$ cat config.mk
export PLATFORM = ihp-sg13g2
export DESIGN_NAME = alu_issue_stage
export DESIGN_NICKNAME = d
export VERILOG_FILES = /design/src/rtl/alu_pkg.sv /design/src/rtl/alu_decode.sv /design/src/rtl/alu_issue_stage.sv
export SDC_FILE = /design/constraint.sdc
export NUM_CORES = 1
export LEC_CHECK = 0
export BUFFER_PORTS_ARGS = -buffer_cell sg13g2_buf_2
export CORE_AREA = 18 18 152 155
export CTS_BUF_LIST = sg13g2_buf_2 sg13g2_buf_4 sg13g2_buf_8
export CTS_CLUSTER_DIAMETER = 200
export DETAILED_ROUTE_END_ITERATION = 10
export DIE_AREA = 0 0 170 173
export PLACE_DENSITY = 0.76
export REMOVE_ABC_BUFFERS = 1
export SYNTH_ARGS = -nofsm -noshare
export SYNTH_HDL_FRONTEND = slang
export SYNTH_SLANG_ARGS = --single-unit
$ cat constraint.sdc
create_clock -name clk -period 2.53 [get_ports clk]
set_input_delay 0.506 -clock clk [delete_from_list [all_inputs] [get_ports clk]]
set_output_delay 0.506 -clock clk [all_outputs]
set_load 0.01 [all_outputs]
$ cat src/rtl/alu_pkg.sv
// Shared encodings for the ALU issue stage: 4-bit ALU opcodes, RV32I major
// opcodes and the operand-select types used by the decoder and the top.
package alu_pkg;

    localparam logic [3:0] ALU_ADD  = 4'b0000;
    localparam logic [3:0] ALU_SUB  = 4'b0001;
    localparam logic [3:0] ALU_AND  = 4'b0010;
    localparam logic [3:0] ALU_OR   = 4'b0011;
    localparam logic [3:0] ALU_XOR  = 4'b0100;
    localparam logic [3:0] ALU_SLT  = 4'b0101;
    localparam logic [3:0] ALU_SLTU = 4'b0111;
    localparam logic [3:0] ALU_SLL  = 4'b1000;
    localparam logic [3:0] ALU_SRL  = 4'b1001;
    localparam logic [3:0] ALU_SRA  = 4'b1011;

    localparam logic [6:0] OP     = 7'b0110011;
    localparam logic [6:0] OP_IMM = 7'b0010011;
    localparam logic [6:0] LUI    = 7'b0110111;
    localparam logic [6:0] AUIPC  = 7'b0010111;
    localparam logic [6:0] LOAD   = 7'b0000011;
    localparam logic [6:0] STORE  = 7'b0100011;
    localparam logic [6:0] BRANCH = 7'b1100011;
    localparam logic [6:0] JAL    = 7'b1101111;
    localparam logic [6:0] JALR   = 7'b1100111;

    typedef enum logic [1:0] {
        A_RS1  = 2'd0,
        A_PC   = 2'd1,
        A_ZERO = 2'd2
    } a_sel_e;

    typedef enum logic [1:0] {
        B_RS2  = 2'd0,
        B_IMM  = 2'd1,
        B_FOUR = 2'd2,
        B_ZERO = 2'd3
    } b_sel_e;

    // funct3 decode shared by OP and OP_IMM; SUB exists only for register form.
    function automatic logic [3:0] arith_op(input logic [2:0] f3,
                                            input logic       f7_5,
                                            input logic       is_reg);
        logic [3:0] op;
        case (f3)
            3'b000:  op = (is_reg && f7_5) ? ALU_SUB : ALU_ADD;
            3'b001:  op = ALU_SLL;
            3'b010:  op = ALU_SLT;
            3'b011:  op = ALU_SLTU;
            3'b100:  op = ALU_XOR;
            3'b101:  op = f7_5 ? ALU_SRA : ALU_SRL;
            3'b110:  op = ALU_OR;
            default: op = ALU_AND;
        endcase
        return op;
    endfunction

endpackage

$ cat src/rtl/alu_decode.sv
// Combinational RV32I decode: {opcode, funct3, funct7[5]} to ALU opcode,
// operand selects, shift flag and illegal-encoding flag.
module alu_decode
    import alu_pkg::*;
(
    input  logic [6:0] i_opcode,
    input  logic [2:0] i_funct3,
    input  logic       i_funct7_5,
    output logic [3:0] o_alu_op,
    output a_sel_e     o_a_sel,
    output b_sel_e     o_b_sel,
    output logic       o_is_shift,
    output logic       o_illegal
);

    logic w_f3_shift;

    assign w_f3_shift = (i_funct3 == 3'b001) || (i_funct3 == 3'b101);

    always_comb begin
        o_alu_op   = ALU_ADD;
        o_a_sel    = A_ZERO;
        o_b_sel    = B_ZERO;
        o_is_shift = 1'b0;
        o_illegal  = 1'b0;
        case (i_opcode)
            OP: begin
                o_a_sel    = A_RS1;
                o_b_sel    = B_RS2;
                o_alu_op   = arith_op(i_funct3, i_funct7_5, 1'b1);
                o_is_shift = w_f3_shift;
            end
            OP_IMM: begin
                o_a_sel    = A_RS1;
                o_b_sel    = B_IMM;
                o_alu_op   = arith_op(i_funct3, i_funct7_5, 1'b0);
                o_is_shift = w_f3_shift;
            end
            LUI: begin
                o_a_sel = A_ZERO;
                o_b_sel = B_IMM;
            end
            AUIPC: begin
                o_a_sel = A_PC;
                o_b_sel = B_IMM;
            end
            LOAD, STORE: begin
                o_a_sel = A_RS1;
                o_b_sel = B_IMM;
            end
            BRANCH: begin
                // funct3 01x has no RV32I branch; it is flagged and zeroed like a bad opcode.
                case (i_funct3[2:1])
                    2'b00: begin
                        o_a_sel  = A_RS1;
                        o_b_sel  = B_RS2;
                        o_alu_op = ALU_SUB;
                    end
                    2'b10: begin
                        o_a_sel  = A_RS1;
                        o_b_sel  = B_RS2;
                        o_alu_op = ALU_SLT;
                    end
                    2'b11: begin
                        o_a_sel  = A_RS1;
                        o_b_sel  = B_RS2;
                        o_alu_op = ALU_SLTU;
                    end
                    default: o_illegal = 1'b1;
                endcase
            end
            JAL, JALR: begin
                o_a_sel = A_PC;
                o_b_sel = B_FOUR;
            end
            default: o_illegal = 1'b1;
        endcase
    end

endmodule

$ cat src/rtl/alu_issue_stage.sv
// ID->EX issue stage: decode, operand select/forward, single-entry valid/ready
// output register. Optional rs1 bypass from EX enabled by macro ALU_FWD_EN.
module alu_issue_stage
    import alu_pkg::*;
#(
    parameter int XLEN    = 32,
    parameter int SHAMT_W = 5
) (
    input  logic            clk,
    input  logic            rst,
    input  logic            flush,
    input  logic            in_valid,
    output logic            in_ready,
    input  logic [6:0]      opcode,
    input  logic [2:0]      funct3,
    input  logic            funct7_5,
    input  logic [4:0]      rs1_addr,
    input  logic [XLEN-1:0] rs1_data,
    input  logic [XLEN-1:0] rs2_data,
    input  logic [XLEN-1:0] imm,
    input  logic [XLEN-1:0] pc,
    input  logic [4:0]      rd_in,
    input  logic            fwd_valid,
    input  logic [4:0]      fwd_rd,
    input  logic [XLEN-1:0] fwd_data,
    output logic            out_valid,
    input  logic            out_ready,
    output logic [XLEN-1:0] alu_a,
    output logic [XLEN-1:0] alu_b,
    output logic [3:0]      alu_op,
    output logic [4:0]      rd_out,
    output logic            illegal
);

    // Handshake: a transfer on either side happens on a rising edge where
    // valid and ready are both high; the output register accepts a new entry
    // whenever it is empty or its current entry leaves in the same cycle.

    logic [3:0]      w_dec_op;
    a_sel_e          w_a_sel;
    b_sel_e          w_b_sel;
    logic            w_is_shift;
    logic            w_illegal;
    logic [XLEN-1:0] w_rs1_val;
    logic [XLEN-1:0] w_a;
    logic [XLEN-1:0] w_b_raw;
    logic [XLEN-1:0] w_b;
    logic            w_in_ready;
    logic            w_load;

    logic            r_out_valid;
    logic [XLEN-1:0] r_alu_a;
    logic [XLEN-1:0] r_alu_b;
    logic [3:0]      r_alu_op;
    logic [4:0]      r_rd_out;
    logic            r_illegal;

    alu_decode u_decode (
        .i_opcode   (opcode),
        .i_funct3   (funct3),
        .i_funct7_5 (funct7_5),
        .o_alu_op   (w_dec_op),
        .o_a_sel    (w_a_sel),
        .o_b_sel    (w_b_sel),
        .o_is_shift (w_is_shift),
        .o_illegal  (w_illegal)
    );

`ifdef ALU_FWD_EN
    // x0 is never a real producer, so a matching index of 0 must not bypass.
    assign w_rs1_val = (fwd_valid && (fwd_rd != 5'd0) && (fwd_rd == rs1_addr))
                       ? fwd_data : rs1_data;
`else
    logic w_unused_fwd;
    assign w_unused_fwd = ^{fwd_valid, fwd_rd, fwd_data, rs1_addr};
    assign w_rs1_val    = rs1_data;
`endif

    always_comb begin
        w_a = '0;
        case (w_a_sel)
            A_RS1:   w_a = w_rs1_val;
            A_PC:    w_a = pc;
            default: w_a = '0;
        endcase
    end

    always_comb begin
        w_b_raw = '0;
        case (w_b_sel)
            B_RS2:   w_b_raw = rs2_data;
            B_IMM:   w_b_raw = imm;
            B_FOUR:  w_b_raw = XLEN'(4);
            default: w_b_raw = '0;
        endcase
    end

    // Shift amount only; I-type immediates carry funct7 in their upper bits.
    assign w_b = w_is_shift ? {{(XLEN-SHAMT_W){1'b0}}, w_b_raw[SHAMT_W-1:0]} : w_b_raw;

    assign w_in_ready = ~r_out_valid | out_ready;
    assign w_load     = in_valid & w_in_ready;

    always_ff @(posedge clk) begin
        if (rst) begin
            r_out_valid <= 1'b0;
            r_alu_a     <= '0;
            r_alu_b     <= '0;
            r_alu_op    <= ALU_ADD;
            r_rd_out    <= '0;
            r_illegal   <= 1'b0;
        end else begin
            if (flush) begin
                r_out_valid <= 1'b0;
            end else if (w_load) begin
                r_out_valid <= 1'b1;
            end else if (out_ready) begin
                r_out_valid <= 1'b0;
            end
            if (w_load && !flush) begin
                r_alu_a   <= w_a;
                r_alu_b   <= w_b;
                r_alu_op  <= w_dec_op;
                r_rd_out  <= rd_in;
                r_illegal <= w_illegal;
            end
        end
    end

    assign in_ready  = w_in_ready;
    assign out_valid = r_out_valid;
    assign alu_a     = r_alu_a;
    assign alu_b     = r_alu_b;
    assign alu_op    = r_alu_op;
    assign rd_out    = r_rd_out;
    assign illegal   = r_illegal;

endmodule

==> metrics.cfg, run 1 <==
[run_status]
status=finished, violations left
violations=max-fanout violations

[clock_network]
clkLatencyLatePin_ns=0.34
cts_tree=built
root_buffer=buf_4
cts_resized=0
cts_max_level=4
ctsLongestPathBuffers=2
path_clk_slew_ns=0.03
cts_setup_buffers=0
cts_hold_buf=0
cts_sinks=75
cts_made_buffers=17

[detailed_routing]
drt_pass1_iterations=4
route.detailed.drc=0
wirelength_mm=22.2
drt_iter0_drc=256
ant_nets=0
vias=4801
post_drt_wl_per_cell_um=25.4
viasPerCell=5.51

[final_layout]
final_common_cell=buf_2
postLayoutCoreUtil_pct=60.1
final_cell_mix=buf_2, inv_1, dfrbpq_1, tiehi, buf_1
instances_no_fill=871
diodes=0
layout.nets=1060
area_delta_synth_final_pct=37.8
drive_above_1_share_pct=28.5

[sta]
fin_crit_sh_pct=66.7
slew_headroom_pct=79.3
rsz0062_at_grt=no
drv_fanout=1
hold_viol=0
fin_worst_skew_ns=0.00315
whs_ns=0.297
timing.fmax_ghz=0.593
worst_pin_slew_ns=0.519
finalSetupViolations=0
period_needed_ns=1.69
final_max_slew_viol_count=0
final.setup.tns_ns=0

[place]
dp_cells=849
port_buffers=224
dp_hpwl_mm=18.7
gp_congestion=0.597

[critical_path]
worst_ep_arrival_time_ns=1.87
r2r_end=alu_a[11]
setup.worst_path.start=opcode[6]
critPathKind=input pin to flip-flop
start_kind=input pin
crit_path_max_fanout=8
required_ns=2.71
r2r_start=out_valid
worst-r2r-cell-count=7
ff2ff_setup_slack_ns=1.10
worstSetupEndpoint=alu_a[15]
cp-end-kind=flip-flop

[grt]
grtUsageTotal_pct=10.1
grt_antenna_before_repair=0
grt_max_degree=17
grt_pass1_wl_mm=33.7
grt_pass1_vias=4986
grt_overflow=0

[yosys]
ys_seq_elements=75
synth_comb_area_leader=compound AO/OA/AOI/OAI gates
synthMuxAreaShare_pct=0.229
synth_area_leaders=dfrbpq_1, a221oi_1, a21oi_1
yosysWarnings=1
synthCells=533
yosysTopAreaCell=dfrbpq_1
ys.flop_type=dfrbpq_1
ys_seq_area_share_pct=46.4
yosysTopAreaCellShare_pct=46.4
syn_avg_cell_area_um2=14.8
ys_types=28
synth_compound_area_share_pct=21.5
synth_area_um2=7910
synth_xor_area_share_pct=0.183
synthSimpleGateAreaFrac_pct=17.2

[die]
die_w_um=170
start_util_pct=43.6
ioPinCount=268
core_area_um2=18200
die_y_um=173
die_area_um2=29400
num_tap_cells=0
rows=36

[power_and_ir_drop]
max-vdd-ir-drop_mv=2.74
powerDensity_nw_per_um2=261
p_leak_uw=0.499
totalPowerFinal_uw=2850

[flow_run]
drv_cap=0

[min_path]
hold_path.class=flip-flop to flip-flop

==> synth_stat cells (2+ instances only) <==
| master | number |
|---|---|
| nand2b_1 | 8 |
| a22oi_1 | 2 |
| buf_2 | 22 |
| a21oi_1 | 68 |
| o21ai_1 | 6 |
| nor2_1 | 5 |
| or2_1 | 2 |
| dfrbpq_1 | 75 |
| nor2b_1 | 4 |
| nor4_1 | 3 |
| nor3_1 | 38 |
| a221oi_1 | 67 |
| buf_4 | 5 |
| buf_8 | 4 |
| nand3_1 | 64 |
| inv_1 | 100 |
| nand3b_1 | 7 |
| nand2_1 | 12 |
| buf_1 | 30 |
| a21o_1 | 3 |
==> kinds of logic after synthesis <==
| logic type | after synthesis |
|---|---|
| AO/OA/AOI/OAI | 146 |
| AND/OR/NAND/NOR | 148 |
| buffers and inverters | 161 |
| flip-flops | 75 |
| XOR/XNOR | 1 |
| other | 1 |
| multiplexers | 1 |
==> per-layer routing <==
metal	routed length [µm]	vias to the layer above	GRT usage (%)	part of all wire, %
Metal3	10900	114	17.3	49
Metal1	-	2531	-	-
Metal4	549	0	0	2.5
Metal5	0	-	0	0
Metal2	10700	2156	23.6	48
==> state kept, by name, summed over array words and instances, names as in the netlist <==
signal,cells
out_valid,1
illegal,1
alu_b,32
alu_op,4
rd_out,5
alu_a,32
==> metrics by stage <==
step,setup slack (ns),cell area (µm²)
4_1_cts,0.824,10900
6_report,0.843,10900
2_1_floorplan,-1.26,7860
3_5_place_dp,0.482,10500
3_3_place_gp,0.512,10500
5_1_grt,0.674,10900
==> power by group <==
part / switching (µW) / internal, µW / total, µW
Combinational: 190 / 154 / 344
Sequential: 20.8 / 1680 / 1700
Clock: 319 / 482 / 802
==> critical path, stage by stage <==
cell	delay [ns]
buf_2	0.08
nand2b_1	0.14
o21ai_1	0.45
buf_4	0.25
buf_1	0.16
nand3_1	0.12
a221oi_1	0.16
==> how the worst min path moves through the flow <==
stage                     startpoint         to  slack, ns  depth (start not counted)
after floorplan            rd_out[0]  rd_out[0]       0.30                          2
after global placement     alu_b[12]  alu_b[12]       0.28                          2
after detailed placement   rd_out[1]  rd_out[1]       0.29                          2
after CTS                      flush  out_valid       0.29                          2
after global routing           flush  out_valid       0.28                          2
final                      rd_out[1]  rd_out[1]       0.30                          2
==> cell type report <==
cell class              instances  area, µm²
fillers                      1046       7250
flip-flops and latches         75       3670
multi-input cells             296       3100
repair buffers                303       2620
inverters                     100        544
tie cells                      75        544
clock buffers                  17        392
clock inverters                 5       27.2
No activity file was read; power rests on OpenSTA's default activity.
==> inputs of run 2 (changes only) <==
- CORE_AREA: 18 18 152 155 -> 18 18 155 158
- DIE_AREA: 0 0 170 173 -> 0 0 173 176
- PLACE_DENSITY: 0.76 -> 0.77
- clock period: 2.53 -> 1.4 ns (I/O delays scaled with it)
==> run 2 against run 1 <==
The run still ends with max-fanout violations unresolved; via count rose by 4.1%; largest cell class unchanged; clock skew is 0.00094 ns lower; combinational power rose by 94%; clock power increased by 80%; non-clock buffer count up 25; register-to-register slack worse by 0.94 ns; sequential cell count is the same; cell count increased by 2.9%; die area increased by 3.5%; clock-buffer cell count is the same; worst hold slack got worse by 0.21 ns.
==> metrics.cfg, run 2 (synthesis results as in run 1) <==
[sta]
period_needed_ns=1.24
slew_headroom_pct=89.7
hold_viol=0
worst_pin_slew_ns=0.259
final_max_slew_viol_count=0
drv_fanout=1
final.setup.tns_ns=0
timing.fmax_ghz=0.809
whs_ns=0.0839
rsz0062_at_grt=no
fin_crit_sh_pct=88.3
finalSetupViolations=0
fin_worst_skew_ns=0.00221

[grt]
grt_max_degree=17
grt_pass1_vias=5141
grt_pass1_wl_mm=34.4
grtUsageTotal_pct=9.87
grt_overflow=0
grt_antenna_before_repair=0

[place]
place_area_um2=10900
dp_cells=874
gp_congestion=0.616
port_buffers=224
dp_hpwl_mm=19.1

[final_layout]
instances_no_fill=896
final_common_cell=buf_2
area_delta_synth_final_pct=42.6
fin_area_um2=11300
diodes=0
postLayoutCoreUtil_pct=60.8
final_cell_mix=buf_2, inv_1, dfrbpq_1, tiehi, a21oi_1
layout.nets=1085
drive_above_1_share_pct=31.4

[detailed_routing]
drt_iter0_drc=266
vias=4997
drt_pass1_iterations=4
ant_nets=0
wirelength_mm=22.4
viasPerCell=5.58
post_drt_wl_per_cell_um=25.0
route.detailed.drc=0

[critical_path]
cp_slowest_cell=dfrbpq_1
setup.worst_path.start=out_valid
worst_ep_arrival_time_ns=1.42
r2r_end=alu_a[31]
cp_cell_sequence=nor2b_1 -> inv_1 -> nand3b_1 -> buf_2 -> buf_8 -> buf_1 -> a21oi_1 -> a221oi_1
critPathKind=flip-flop to flip-flop
worst-r2r-cell-count=8
required_ns=1.58
r2r_start=out_valid
crit_path_max_fanout=8
cpPeakStageDelay_ns=0.19
cp-end-kind=flip-flop
start_kind=flip-flop
ff2ff_setup_slack_ns=0.16

[clock_network]
cts_setup_buffers=0
ctsLongestPathBuffers=2
cts_resized=0
cts_tree=built
path_clk_slew_ns=0.03
cts_hold_buf=0
cts_sinks=75
cts_made_buffers=17
cts_max_level=4
clkLatencyLatePin_ns=0.33
root_buffer=buf_4

[die]
num_tap_cells=0
die_w_um=173
die_y_um=176
ioPinCount=268
die_area_um2=30400
start_util_pct=42.6
core_area_um2=18600
rows=36

[min_path]
holdPathStages=2
hold_path.class=input pin to flip-flop
whs_endpoint=out_valid
hold_start=flush

[flow_run]
drv_cap=0

[run_status]
violations=max-fanout violations
status=finished, violations left

[power_and_ir_drop]
max-vdd-ir-drop_mv=5.67
p_leak_uw=0.522
powerDensity_nw_per_um2=460

run 2: layout make-up:
| class | instances | area (µm²) |
|---|---|---|
| Multi-Input combinational cell | 296 | 3100 |
| Tie cell | 75 | 544 |
| Sequential cell | 75 | 3670 |
| Clock inverter | 5 | 27.2 |
| Clock buffer | 17 | 392 |
| Inverter | 100 | 544 |
| Fill cell | 999 | 7270 |
| Timing Repair Buffer | 328 | 3000 |
run 2: critical path: cells and delay by family, from the launching register on:
family	cells	cell delay (ns)
buffers and inverters	4	0.46
AND/OR/NAND/NOR	2	0.22
AO/OA/AOI/OAI	2	0.23
flip-flops	1	0.19
run 2: power by group:
| group | internal (µW) | total [µW] | switching (µW) |
|---|---|---|---|
| Sequential | 3040 | 3080 | 39.7 |
| Clock | 871 | 1440 | 565 |
| Combinational | 316 | 669 | 353 |
| Total | 4230 | 5190 | 958 |
run 2: worst max-delay path by stage:
stage | to | cells after the start | slack, ns
after detailed placement | alu_a[31] | 8 | -0.07
final | alu_a[31] | 8 | 0.16
after CTS | alu_b[15] | 8 | 0.15
after floorplan | alu_b[2] | 5 | -2.17
after global routing | alu_b[15] | 8 | 0.04
after global placement | alu_a[22] | 8 | 0.03
run 2: stage by stage:
stage	total power (µW)	setup WS, ns
after floorplan	3390	-2.17
after global placement	3750	0.0251
after detailed placement	3770	-0.0666
after CTS	5220	0.154
after global routing	5390	0.0391
final	5190	0.164
run 2: routing by layer:
layer	global-route usage (%)	up-vias	share of wire, %	wire [µm]
Metal5	0	-	0	0
Metal4	0.240	0	3.2	719
Metal3	17.1	158	49	11000
Metal2	22.8	2256	48	10600
Metal1	-	2583	-	-
